[config.mk]
export PLATFORM = ihp-sg13g2
export DESIGN_NAME = mux_scan_sequencer
export DESIGN_NICKNAME = d
export VERILOG_FILES = /design/src/rtl/mux_scan_sequencer.sv
export SDC_FILE = /design/constraint.sdc
export NUM_CORES = 1
export LEC_CHECK = 0
export ABC_AREA = 1
export BUFFER_PORTS_ARGS = -buffer_cell sg13g2_buf_2
export CORE_MARGIN = 20
export CORE_UTILIZATION = 60
export CTS_CLUSTER_DIAMETER = 200
export DETAILED_ROUTE_END_ITERATION = 12
export PLACE_DENSITY = 0.86
export SYNTH_ARGS = -nofsm -noshare
export SYNTH_HDL_FRONTEND = slang
export SYNTH_SLANG_ARGS = --single-unit
export TNS_END_PERCENT = 1
[constraint.sdc]
create_clock -name clk -period 2.9 [get_ports clk]
set_input_delay 0.435 -clock clk [delete_from_list [all_inputs] [get_ports clk]]
set_output_delay 0.435 -clock clk [all_outputs]
set_load 0.05 [all_outputs]
[src/rtl/mux_scan_sequencer.sv]
// Scan sequencer for the 8:1 single-bit mux: steps sel 0..7, settles dwell+1 cycles
// per channel, samples mux_out on the last settle cycle and publishes an 8-bit result.
module mux_scan_sequencer #(
    parameter int NUM_CH  = 8,
    parameter int SEL_W   = 3,
    parameter int DWELL_W = 4
) (
    input  logic               clk,
    input  logic               rst_n,
    input  logic               start,
    input  logic               abort,
    input  logic [DWELL_W-1:0] dwell,
    input  logic               mux_out,
    output logic [SEL_W-1:0]   sel,
    output logic               busy,
    output logic               done,
    output logic [NUM_CH-1:0]  result
);

    typedef enum logic [1:0] {IDLE, SETTLE, FINISH} state_t;

    localparam logic [SEL_W-1:0] LAST_SEL = SEL_W'(NUM_CH - 1);

    state_t               state_q, state_d;
    logic [SEL_W-1:0]     sel_q, sel_d;
    logic [DWELL_W-1:0]   count_q, count_d;
    logic [DWELL_W-1:0]   dwell_q, dwell_d;
    logic [NUM_CH-1:0]    shadow_q, shadow_d;
    logic [NUM_CH-1:0]    result_q, result_d;
    logic                 busy_q, busy_d;
    logic                 done_q, done_d;

    always_ff @(posedge clk or negedge rst_n) begin
        if (!rst_n) begin
            state_q  <= IDLE;
            sel_q    <= '0;
            count_q  <= '0;
            dwell_q  <= '0;
            shadow_q <= '0;
            result_q <= '0;
            busy_q   <= 1'b0;
            done_q   <= 1'b0;
        end else begin
            state_q  <= state_d;
            sel_q    <= sel_d;
            count_q  <= count_d;
            dwell_q  <= dwell_d;
            shadow_q <= shadow_d;
            result_q <= result_d;
            busy_q   <= busy_d;
            done_q   <= done_d;
        end
    end

    always_comb begin
        state_d = state_q;
        case (state_q)
            IDLE: begin
                if (start && !abort) state_d = SETTLE;
            end
            SETTLE: begin
                if (abort)                                 state_d = IDLE;
                else if (count_q == '0 && sel_q == LAST_SEL) state_d = FINISH;
            end
            FINISH:  state_d = IDLE;
            default: state_d = IDLE;
        endcase
    end

    always_comb begin
        sel_d    = sel_q;
        count_d  = count_q;
        dwell_d  = dwell_q;
        shadow_d = shadow_q;
        result_d = result_q;
        busy_d   = busy_q;
        done_d   = 1'b0;
        case (state_q)
            IDLE: begin
                if (start && !abort) begin
                    sel_d   = '0;
                    count_d = dwell;
                    dwell_d = dwell;
                    busy_d  = 1'b1;
                end
            end
            SETTLE: begin
                if (abort) begin
                    sel_d  = '0;
                    busy_d = 1'b0;
                end else if (count_q != '0) begin
                    count_d = count_q - 1'b1;
                end else begin
                    // Last settle cycle of this channel: capture, then advance.
                    shadow_d[sel_q] = mux_out;
                    if (sel_q != LAST_SEL) begin
                        sel_d   = sel_q + 1'b1;
                        count_d = dwell_q;
                    end
                end
            end
            FINISH: begin
                sel_d  = '0;
                busy_d = 1'b0;
                if (!abort) begin
                    result_d = shadow_q;
                    done_d   = 1'b1;
                end
            end
            default: begin
                sel_d  = '0;
                busy_d = 1'b0;
            end
        endcase
    end

    assign sel    = sel_q;
    assign busy   = busy_q;
    assign done   = done_q;
    assign result = result_q;

endmodule

; Word level (Yosys, flattened, before mapping)
; Index checks and enable logic that the tools add are counted.
[totals]
romBits = 0
latch_bits = 0
input_bits = 9
out_inout_bits = 13
regBits = 31
memories = 0
ram_bits = 0
[classes]
shift = 0
mux = 22
eq_ne = 11
reduce_logical = 15
n_addsub = 2
n_bitwise = 2
n_div = 0
multipliers = 0
n_lt_le_gt_ge = 2
[op_table]
columns = operator, count
row1 = two-way mux 4 bit, 4
row2 = "inequality test 3 bit, second input constant", 5
row3 = two-way mux 3 bit, 4
row4 = bitwise mux 8 bit, 1
row5 = one-hot mux 4 bit (2 select lines), 1
row6 = AND reduction 2 bit, 4
row7 = two-way mux 2 bit, 3
row8 = "inequality test 2 bit, second input constant", 3
row9 = one-hot mux 3 bit (2 select lines), 1
row10 = AND reduction 3 bit, 2
row11 = two-way mux 1 bit, 5
row12 = zero test 4 bit, 1
row13 = "less-than comparator 3 x 4 -> 1 bit, second input constant", 1
row14 = one-hot mux 2 bit (2 select lines), 1
row15 = AND reduction 4 bit, 1
row16 = nonzero test 4 bit, 1
row17 = "subtractor 4 x 1 -> 4 bit, second input constant", 1
row18 = "adder 3 x 1 -> 3 bit, second input constant", 1
row19 = demux 1 bit (select 3 bit), 1
row20 = "equality test 3 bit, second input constant", 1
row21 = ">= comparator 3 x 1 -> 1 bit, second input constant", 1
row22 = logical AND 1 bit, 3
row23 = "equality test 2 x 1 -> 1 bit, second input constant", 1
row24 = "equality test 2 bit, second input constant", 1
row25 = 5 further kinds, 6

; Longest topological paths before layout
; Gate-level depths: netlist (run 1).
[logic_depth]
depth_word = 5
mapped_depth = 8
depth_no_buf = 8

; Worst setup path before layout (run 1)
; Ideal clock, no wire load.
[synth_path]
path_kind = input to register
from = input port abort
to = register shadow_q[0]
setup_slack_ps = 1824
path_buffers = 0
setup_ps = 119
stages = 6
arrival_ps = 957
cell_sequence = nor2_2 > inv_1 > nor3_2 > nand2_1 > nand2_1 > nand2_1
[synth_via]
elab_chain_cells = 2
[synth_rtl]
columns = item, line_no
row1 = "start, declared", 11  ; input logic abort,
row2 = NOT 1 bit (no line), n/a
row3 = AND reduction 3 bit (no line), n/a
row4 = "end signal, assigned", 48  ; shadow_q <= shadow_d;
row5 = "end, declared", 28  ; logic [NUM_CH-1:0] shadow_q, shadow_d;
; Every way passes these cells.
; A chain may end at the register's enable or synchronous reset.

; Final worst setup path (run 1)
[layout_path]
from = register count_q[0]
to = register count_q[1]
[layout_via]
elab_chain_cells = 4
elab_cells_between_ends = 7
classes_between = add/sub: 1 / eq/ne: 1 / mux: 3 / reduce/logical: 2
[layout_rtl]
columns = item, line_no
row1 = "start, declared", 26  ; logic [DWELL_W-1:0] count_q, count_d;
row2 = "start signal, assigned", 46  ; count_q <= count_d;
row3 = subtractor 4 x 1 -> 4 bit / nonzero test 4 bit (equally long branches), "92, 91"
row4 = two-way mux 4 bit, 91  ; end else if (count_q != '0) begin
row5 = two-way mux 4 bit, 88  ; if (abort) begin
row6 = one-hot mux 4 bit (2 select lines), 78  ; case (state_q)
; Several ways; a longest one is shown, not always the timed one. The select of a mux whose other input is x is not followed.

==> flow_metrics.py, run 1 <==
metrics = {
    "layout": {
        "fin_util_pct": 74.1,
        "syn_to_final_growth_pct": 11.5,
        "insertedDiodeCount": 0,
        "final_cell_area_um2": 2950,
        "fin_cells": 199,
        "final_cell_mix": "54 x nand2_1, 31 x dfrbpq_1, 30 x buf_2, 17 x inv_1, 13 x nand3_1",
        "layout_commonest_cell": "nand2_1",
        "fin_nets": 209,
        "drive_above_1_share_pct": 19.1,
    },
    "pwr": {
        "seq_power_share_pct": 64.8,
        "switching_share_pct": 26.0,
        "combPwrFrac_pct": 21.8,
        "ir_worst_vdd_uv": 3580,
        "power.leakage_nw": 79.1,
        "p_clk_share_pct": 13.4,
        "power_mw": 1.12,
        "power.internal_mw": 0.832,
        "powerDensity_nw_per_um2": 382,
        "p_switching_mw": 0.293,
    },
    "clock_tree": {
        "cts_num_sinks": 31,
        "path_clk_slew_ns": 0.05,
        "ctsHoldBuffers": 0,
        "cts_setup_buffers": 0,
        "root_buffer": "buf_2",
        "clock_path_buffers": 2,
        "htreeDepth": 3,
        "cts_tree": "built",
        "cts_made_buffers": 9,
        "clk_latency_ns": 0.23,
        "cts.repair.resized": 0,
    },
    "floorplan": {
        "die_y_um": 106,
        "ios": 22,
        "rows": 16,
        "start_util_pct": 66.4,
        "core_um2": 3980,
        "dieWidth_um": 106,
        "die_area_um2": 11300,
        "taps": 0,
    },
    "timing": {
        "final-hold-violation-count": 0,
        "maxSlewViolCount": 0,
        "drv_fanout": 0,
        "rsz0062_at_grt": "no",
        "finalCriticalPeriod_ns": 1.27,
        "tns_ns": 0,
        "finalClockSkew_ns": 0.00831,
        "hold_slack_ns": 0.298,
        "slew_headroom_pct": 87.8,
        "worst_pin_slew_ns": 0.307,
        "finalCritPeriodShare_pct": 43.7,
        "setup_viol": 0,
        "fin_ws_ns": 1.63,
        "fmax_mhz": 789,
    },
    "routing": {
        "drc": 0,
        "routed_wl_um": 4580,
        "avgRoutedWirePerCell_um": 23.0,
        "wl_metal2_um": 2390,
        "vias": 1198,
        "drt_pass1_iterations": 4,
        "routed_via_density": 6.02,
        "drt_iter0_drc": 68,
        "antenna_left": 0,
        "wl_metal4_um": 152,
        "metal3_length_um": 2040,
    },
    "global_routing": {
        "grt_pass1_vias": 1213,
        "grt_pass1_wl_um": 7520,
        "grt_start_max_net_pins": 9,
        "antenna_found_initial": 0,
        "overflow": 0,
        "grt.total_usage_pct": 6.28,
    },
    "critical_path": {
        "critPathKind": "reg -> reg",
        "path_cells": "nor2_2 -> nand3_1 -> nand2_2 -> nand3_1 -> inv_2 -> nand2_1 -> nand2_1",
        "cp-startpoint": "count_q[0]",
        "critical-path-max-stage-delay_ns": 0.28,
        "crit_slowest_cell": "nand3_1",
        "crit_arrival_ns": 1.37,
        "crit_required_ns": 3.00,
        "crit_path_start_kind": "flop",
        "critPathMaxFanout": 6,
        "end_kind": "flop",
        "r2r_start": "count_q[0]",
        "r2r_setup_slack_ns": 1.63,
    },
    "placed_design": {
        "gp_congestion": 0.488,
        "dp_hpwl_um": 3530,
        "dpl_worst_slack_ns": 1.59,
        "port-buffer-count": 21,
        "dpl_cell_area_um2": 2860,
        "placed_cells": 189,
    },
    "run_status": {
        "status": "finished, final reports clean",
    },
    "run": {
        "cap_violations": 0,
    },
    "synthesis": {
        "syn_area_um2": 2640,
        "yosysUniqueCellTypes": 18,
        "syn_area_per_cell_um2": 16.1,
        "yosys_warnings": 1,
        "synth_seq_cells": 31,
        "synth_nets": 173,
        "yosysSeqAreaShare_pct": 57.5,
        "synthCells": 164,
    },
    "hold_path": {
        "hold_path.startpoint": "shadow_q[7]",
        "hp-class": "reg -> reg",
    },
}
[state kept, by name, summed over array words and instances, names as in the netlist]
signal    cells
count_q       4
result        8
dwell_q       4
shadow_q      8
done          1
sel           3
state_q       2
busy          1
[final timing paths]
check                             endpoint  cells after the start
worst max register to register  count_q[1]                      7
max in group asynchronous        result[2]                      3
min in group asynchronous           sel[1]                      1
worst min-delay path             result[7]                      2
worst max-delay path            count_q[1]                      7
worst min register to register   result[7]                      2
[synthesized netlist by cell type]
library cell | number | area [µm²]
nor2_2 | 2 | 21.8
nor3_1 | 4 | 36.3
nor3_2 | 2 | 32.7
mux2_1 | 8 | 145
inv_4 | 1 | 10.9
dfrbpq_1 | 31 | 1520
nand3_1 | 13 | 118
buf_1 | 1 | 7.26
o21ai_1 | 4 | 36.3
nor2_1 | 12 | 87.1
buf_2 | 1 | 9.07
inv_2 | 1 | 7.26
nor2b_1 | 3 | 27.2
nand4_1 | 1 | 10.9
nand2_2 | 2 | 21.8
inv_1 | 16 | 87.1
a21oi_1 | 8 | 72.6
nand2_1 | 54 | 392
[logic make-up after synthesis]
family	Yosys count	share of synthesized area, %
flip-flops	31	57.5
buffers and inverters	20	4.60
AND/OR/NAND/NOR	93	28.3
AO/OA/AOI/OAI	12	4.12
multiplexers	8	5.49
[cell type report]
cell class	count	area, µm²
multi-input combinational	113	1000
clock inverter	1	5.44
timing repair buffer	27	234
inverter	18	105
sequential	31	1520
clock buffer	9	81.6
fill	182	1030
[power by group through the flow]
stage               Clock [mW]  Sequential [mW]  Combinational [mW]
finish                   0.151            0.728               0.246
detailed placement           0            0.734               0.242
floorplan                    0            0.744               0.161
CTS                      0.157            0.726               0.244
global placement             0            0.733               0.225
global route             0.176            0.732               0.276
[critical path, delay by kind of cell, from the launching register on]
kind / cells / cell delay [ns]
flops: 1 / 0.22
simple gates: 6 / 0.81
buf+inv: 1 / 0.11
[per-layer routing]
| layer | vias to the layer above | part of all wire [%] | GRT usage [%] |
|---|---|---|---|
| Metal1 | 620 | - | - |
| Metal2 | 550 | 52 | 16.3 |
| Metal3 | 28 | 44 | 9.71 |
| Metal4 | 0 | 3.3 | 0 |
| Metal5 | - | 0 | 0 |
Note: power is estimated with default switching activity, not from simulation.
==> run 2, diff against run 1 <==
Settings changed: ABC_AREA 1 to 0, CORE_UTILIZATION 60 to 50, PLACE_DENSITY 0.86 to 0.76.
Clock period 2.9 ns to 1 ns, I/O delays scaled along.
==> flow_metrics.py, run 2 <==
metrics = {
    "critical_path": {
        "critPathMaxFanout": 5,
        "crit_arrival_ns": 1.14,
        "cp-startpoint": "count_q[2]",
        "r2r_setup_slack_ns": -0.04,
        "crit_path_start_kind": "flop",
        "end_kind": "flop",
        "critPathKind": "reg -> reg",
        "r2r_end": "shadow_q[6]",
        "crit_required_ns": 1.10,
        "r2r_start": "count_q[2]",
        "worstRegToRegCells": 6,
    },
    "synthesis": {
        "synth_area_leaders": "dfrbpq_1 60%, mux2_1 14%, o21ai_1 3.9%",
        "synth_seq_cells": 31,
        "synth_ff_type": "dfrbpq_1",
        "yosysUniqueCellTypes": 29,
        "yosysMostFrequentCell": "dfrbpq_1",
        "syn_area_um2": 2530,
        "synth_nets": 128,
        "synthCells": 119,
        "syn_area_per_cell_um2": 21.3,
        "netlist.area_leader.share_pct": 60.0,
        "yosysSeqAreaShare_pct": 60.0,
        "ys_top_cells_by_count": "31 x dfrbpq_1, 19 x mux2_1, 11 x o21ai_1",
        "yosys_warnings": 1,
        "yosysTopAreaCell": "dfrbpq_1",
    },
    "floorplan": {
        "dieWidth_um": 111,
        "die_area_um2": 12400,
        "core_um2": 4800,
        "ios": 22,
        "start_util_pct": 52.7,
        "taps": 0,
        "rows": 18,
        "die_y_um": 111,
    },
    "global_routing": {
        "use_metal4_pct": 0,
        "antenna_found_initial": 0,
        "grt.total_usage_pct": 5.53,
        "grt_start_max_net_pins": 9,
        "grt_pass1_vias": 1134,
        "gr-max-usage-layer": "Metal2",
        "grt_pass1_wl_um": 7340,
        "overflow": 0,
        "use_metal3_pct": 8.18,
        "use_metal2_pct": 14.8,
    },
    "clock_tree": {
        "ctsHoldBuffers": 0,
        "path_clk_slew_ns": 0.04,
        "root_buffer": "buf_4",
        "htreeDepth": 3,
        "cts_num_sinks": 31,
        "clk_latency_ns": 0.21,
        "cts_made_buffers": 9,
        "cts_tree": "built",
        "clock_path_buffers": 2,
    },
    "timing": {
        "slew_headroom_pct": 91.6,
        "finalClockSkew_ns": 0.00634,
        "finalCriticalPeriod_ns": 1.04,
        "fmax_mhz": 963,
        "finalCritPeriodShare_pct": 104,
        "worst_pin_slew_ns": 0.210,
        "final-hold-violation-count": 0,
        "hold_slack_ns": 0.0989,
        "maxSlewViolCount": 0,
        "drv_fanout": 0,
        "fin_ws_ns": -0.0383,
        "rsz0062_at_grt": "yes",
        "setup_viol": 5,
        "tns_ns": -0.0748,
    },
    "pwr": {
        "powerDensity_nw_per_um2": 929,
        "ir_worst_vdd_uv": 6260,
        "power.leakage_nw": 123,
    },
    "layout": {
        "fin_cells": 184,
        "fin_nets": 188,
        "final_cell_mix": "30 x buf_1, 27 x dfrbpq_1, 27 x buf_2, 19 x mux2_1, 11 x o21ai_1",
        "syn_to_final_growth_pct": 24.6,
        "insertedDiodeCount": 0,
        "drive_above_1_share_pct": 28.3,
        "layout_commonest_cell": "buf_1",
        "fillers": 226,
        "final_cell_area_um2": 3150,
    },
    "placed_design": {
        "dpl_worst_slack_ns": -0.0428,
        "placed_cells": 162,
        "dp_hpwl_um": 3480,
        "dpl_cell_area_um2": 2900,
        "gp_congestion": 0.485,
        "port-buffer-count": 21,
    },
    "routing": {
        "routed_wl_um": 4650,
        "antenna_left": 0,
        "drc": 0,
        "vias": 1109,
        "routed_via_density": 6.03,
        "drt_iter0_drc": 59,
        "avgRoutedWirePerCell_um": 25.3,
        "drt_pass1_iterations": 4,
    },
    "hold_path": {
        "whs_path_depth": 3,
        "whs_endpoint": "dwell_q[3]",
        "hp-class": "in -> reg",
        "hold_path.startpoint": "dwell[3]",
    },
    "run_status": {
        "status": "finished with violations",
        "failed_checks": "setup timing",
    },
    "run": {
        "cap_violations": 0,
    },
}
[run 2: changes by cell type in the layout (fill, tap and decap cells not counted), moves of 3 or more]
cell and delta:
buf_1 +24, buf_2 -3, nor4_2 +4, inv_1 -9, dfrbpq_2 +4, nand3_1 -12, nor2_1 -4, o21ai_1 +7
mux2_1 +11, nand2_1 -51, buf_4 +9, dfrbpq_1 -4
[run 2: layer usage]
| metal | wire (µm) | part of all wire (%) |
|---|---|---|
| Metal2 | 2710 | 58 |
| Metal3 | 1920 | 41 |
| Metal4 | 26 | 0.56 |
| Metal5 | 0 | 0 |
[run 2: worst max-delay path by stage]
stage / slack [ns] / endpoint
finish: -0.04 / shadow_q[6]
global route: -0.08 / count_q[1]
CTS: -0.01 / count_q[0]
detailed placement: -0.04 / count_q[1]
global placement: 0.0003 / count_q[2]
floorplan: -0.02 / shadow_q[1]
[run 2: final cells by class]
class	instances	area (µm²)	share of cell area, %
flip-flops and latches	31	1530	48.4
repair buffers	51	419	13.3
clock buffers	15	174	5.52
clock inverters	1	5.44	0.173
multi-input cells	79	991	31.4
inverters	7	38.1	1.21
[run 2: power breakdown]
group / switching, mW / internal [mW]
logic: 0.192 / 0.142
clock network: 0.308 / 0.399
registers: 0.0516 / 1.84
[run 2: cells by family after synthesis]
| family | after synthesis | share of synthesized area (%) |
|---|---|---|
| AO/OA/AOI/OAI | 22 | 8.60 |
| buffers and inverters | 9 | 2.72 |
| flip-flops | 31 | 60.0 |
| multiplexers | 19 | 13.6 |
| AND/OR/NAND/NOR | 38 | 15.1 |
[run 2: what timing repair did]
item	CTS	global route
resized for setup	2	5
setup buffers	5	1
endpoints found under the setup margin	7	22
pin swaps	2	3
[run 2: through the flow]
stage               util, %  total power, mW
floorplan                 -             2.08
global placement       60.5             2.19
detailed placement     60.5             2.21
CTS                    65.0             2.93
global route           65.7             3.04
finish                 65.7             2.93
[run 2: worst max-delay path: stages (launching register included)]
cell      delay [ns]
dfrbpq_2        0.19
nor4_2          0.13
buf_2           0.13
buf_1           0.09
buf_1           0.07
nand4_1         0.14
mux2_1          0.17
==> run 3, diff against run 2 <==
Settings changed: PLACE_DENSITY 0.76 to not set, PLACE_DENSITY_LB_ADDON set to 0.1.
==> flow_metrics.py, run 3 (same netlist as run 2, synthesis figures left out) <==
metrics = {
    "run_status": {
        "status": "finished with violations",
        "failed_checks": "setup timing",
    },
    "pwr": {
        "ir_worst_vdd_uv": 3790,
        "power_mw": 2.89,
        "powerDensity_nw_per_um2": 929,
        "power.leakage_nw": 123,
    },
    "placed_design": {
        "gp_congestion": 0.477,
        "port-buffer-count": 21,
        "dpl_cell_area_um2": 2900,
        "dp_hpwl_um": 3120,
        "dpl_worst_slack_ns": -0.0120,
    },
    "routing": {
        "drc": 0,
        "avgRoutedWirePerCell_um": 23.9,
        "antenna_left": 0,
        "vias": 1044,
        "routed_via_density": 5.83,
        "drt_iter0_drc": 72,
        "drt_pass1_iterations": 4,
        "routed_wl_um": 4280,
    },
    "layout": {
        "fin_util_pct": 64.7,
        "drive_above_1_share_pct": 26.8,
        "final_cell_mix": "29 x dfrbpq_1, 27 x buf_1, 24 x buf_2, 19 x mux2_1, 11 x o21ai_1",
        "syn_to_final_growth_pct": 22.8,
        "final_cell_area_um2": 3110,
        "insertedDiodeCount": 0,
        "layout_commonest_cell": "dfrbpq_1",
        "fin_nets": 184,
        "fillers": 237,
    },
    "run": {
        "cap_violations": 0,
    },
    "clock_tree": {
        "cts_made_buffers": 9,
        "clk_latency_ns": 0.22,
        "ctsHoldBuffers": 0,
        "path_clk_slew_ns": 0.04,
        "cts_tree": "built",
        "cts_num_sinks": 31,
        "htreeDepth": 3,
        "root_buffer": "buf_4",
        "clock_path_buffers": 2,
    },
    "hold_path": {
        "hp-class": "in -> reg",
    },
    "floorplan": {
        "die_area_um2": 12400,
        "taps": 0,
        "rows": 18,
        "dieWidth_um": 111,
        "die_y_um": 111,
        "start_util_pct": 52.7,
        "core_um2": 4800,
        "ios": 22,
    },
    "timing": {
        "finalCritPeriodShare_pct": 104,
        "final-hold-violation-count": 0,
        "rsz0062_at_grt": "yes",
        "finalClockSkew_ns": 0.00670,
        "finalCriticalPeriod_ns": 1.04,
        "setup_viol": 4,
        "slew_headroom_pct": 91.0,
        "fmax_mhz": 964,
        "fin_ws_ns": -0.0375,
        "drv_fanout": 0,
        "maxSlewViolCount": 0,
        "worst_pin_slew_ns": 0.225,
    },
    "critical_path": {
        "crit_path_start_kind": "flop",
        "critPathMaxFanout": 8,
        "crit_arrival_ns": 1.14,
        "critPathKind": "reg -> reg",
        "crit_required_ns": 1.10,
        "end_kind": "flop",
    },
    "global_routing": {
        "antenna_found_initial": 0,
        "grt_pass1_vias": 1118,
        "overflow": 0,
        "grt.total_usage_pct": 5.25,
        "grt_pass1_wl_um": 6960,
        "grt_start_max_net_pins": 9,
    },
}
run 3: timing repair:
item                                   4_1_cts  5_1_grt
gates resized for setup                      0        5
setup buffers                                1        1
endpoints found under the hold margin        0        0
setup endpoints to repair                    9       23
pin swaps                                    1        4
run 3: worst paths after layout:
kind	start	end	slack, ns	cells after the start
worst max-delay path	count_q[2]	count_q[3]	-0.04	6
max in group asynchronous	rst_n	shadow_q[3]	0.51	2
min in group asynchronous	rst_n	sel[1]	0.20	1
worst min register to register	dwell_q[3]	dwell_q[3]	0.30	2
worst max register to register	count_q[2]	count_q[3]	-0.04	6
worst min-delay path	dwell[3]	dwell_q[3]	0.1	3
run 3: layer usage:
metal	global-route usage, %	up-vias	wire (µm)
Metal1	-	567	-
Metal2	13.7	469	2370
Metal3	8.06	8	1880
Metal4	0	0	28
Metal5	0	-	0
run 3: final cells by class:
class / count / area, µm² / share of cell area (%)
multi-input cells: 79 / 983 / 31.6
flip-flops and latches: 31 / 1520 / 49.0
clock buffers: 14 / 167 / 5.37
inverters: 7 / 38.1 / 1.23
repair buffers: 47 / 392 / 12.6
clock inverters: 1 / 5.44 / 0.175
run 3: report_power, final:
part | internal, mW | total [mW] | switching, mW
registers | 1.83 | 1.88 | 0.0449
clock network | 0.388 | 0.693 | 0.306
logic | 0.135 | 0.317 | 0.182
run 3: metrics by stage:
step	setup TNS (ns)	std cells	hold slack [ns]
2_1_floorplan	-0.0809	119	0.246
3_3_place_gp	-0.00298	162	0.295
3_5_place_dp	-0.0329	162	0.298
4_1_cts	-0.0824	178	0.0926
5_1_grt	-0.859	179	0.0874
6_report	-0.104	179	0.0978
run 3: worst max-delay path: stages (launching register included):
cell and delay [ns]:
dfrbpq_1 0.19, nor4_2 0.13, buf_2 0.13, nand3_1 0.11, a21oi_2 0.18, buf_1 0.12, o21ai_1 0.05
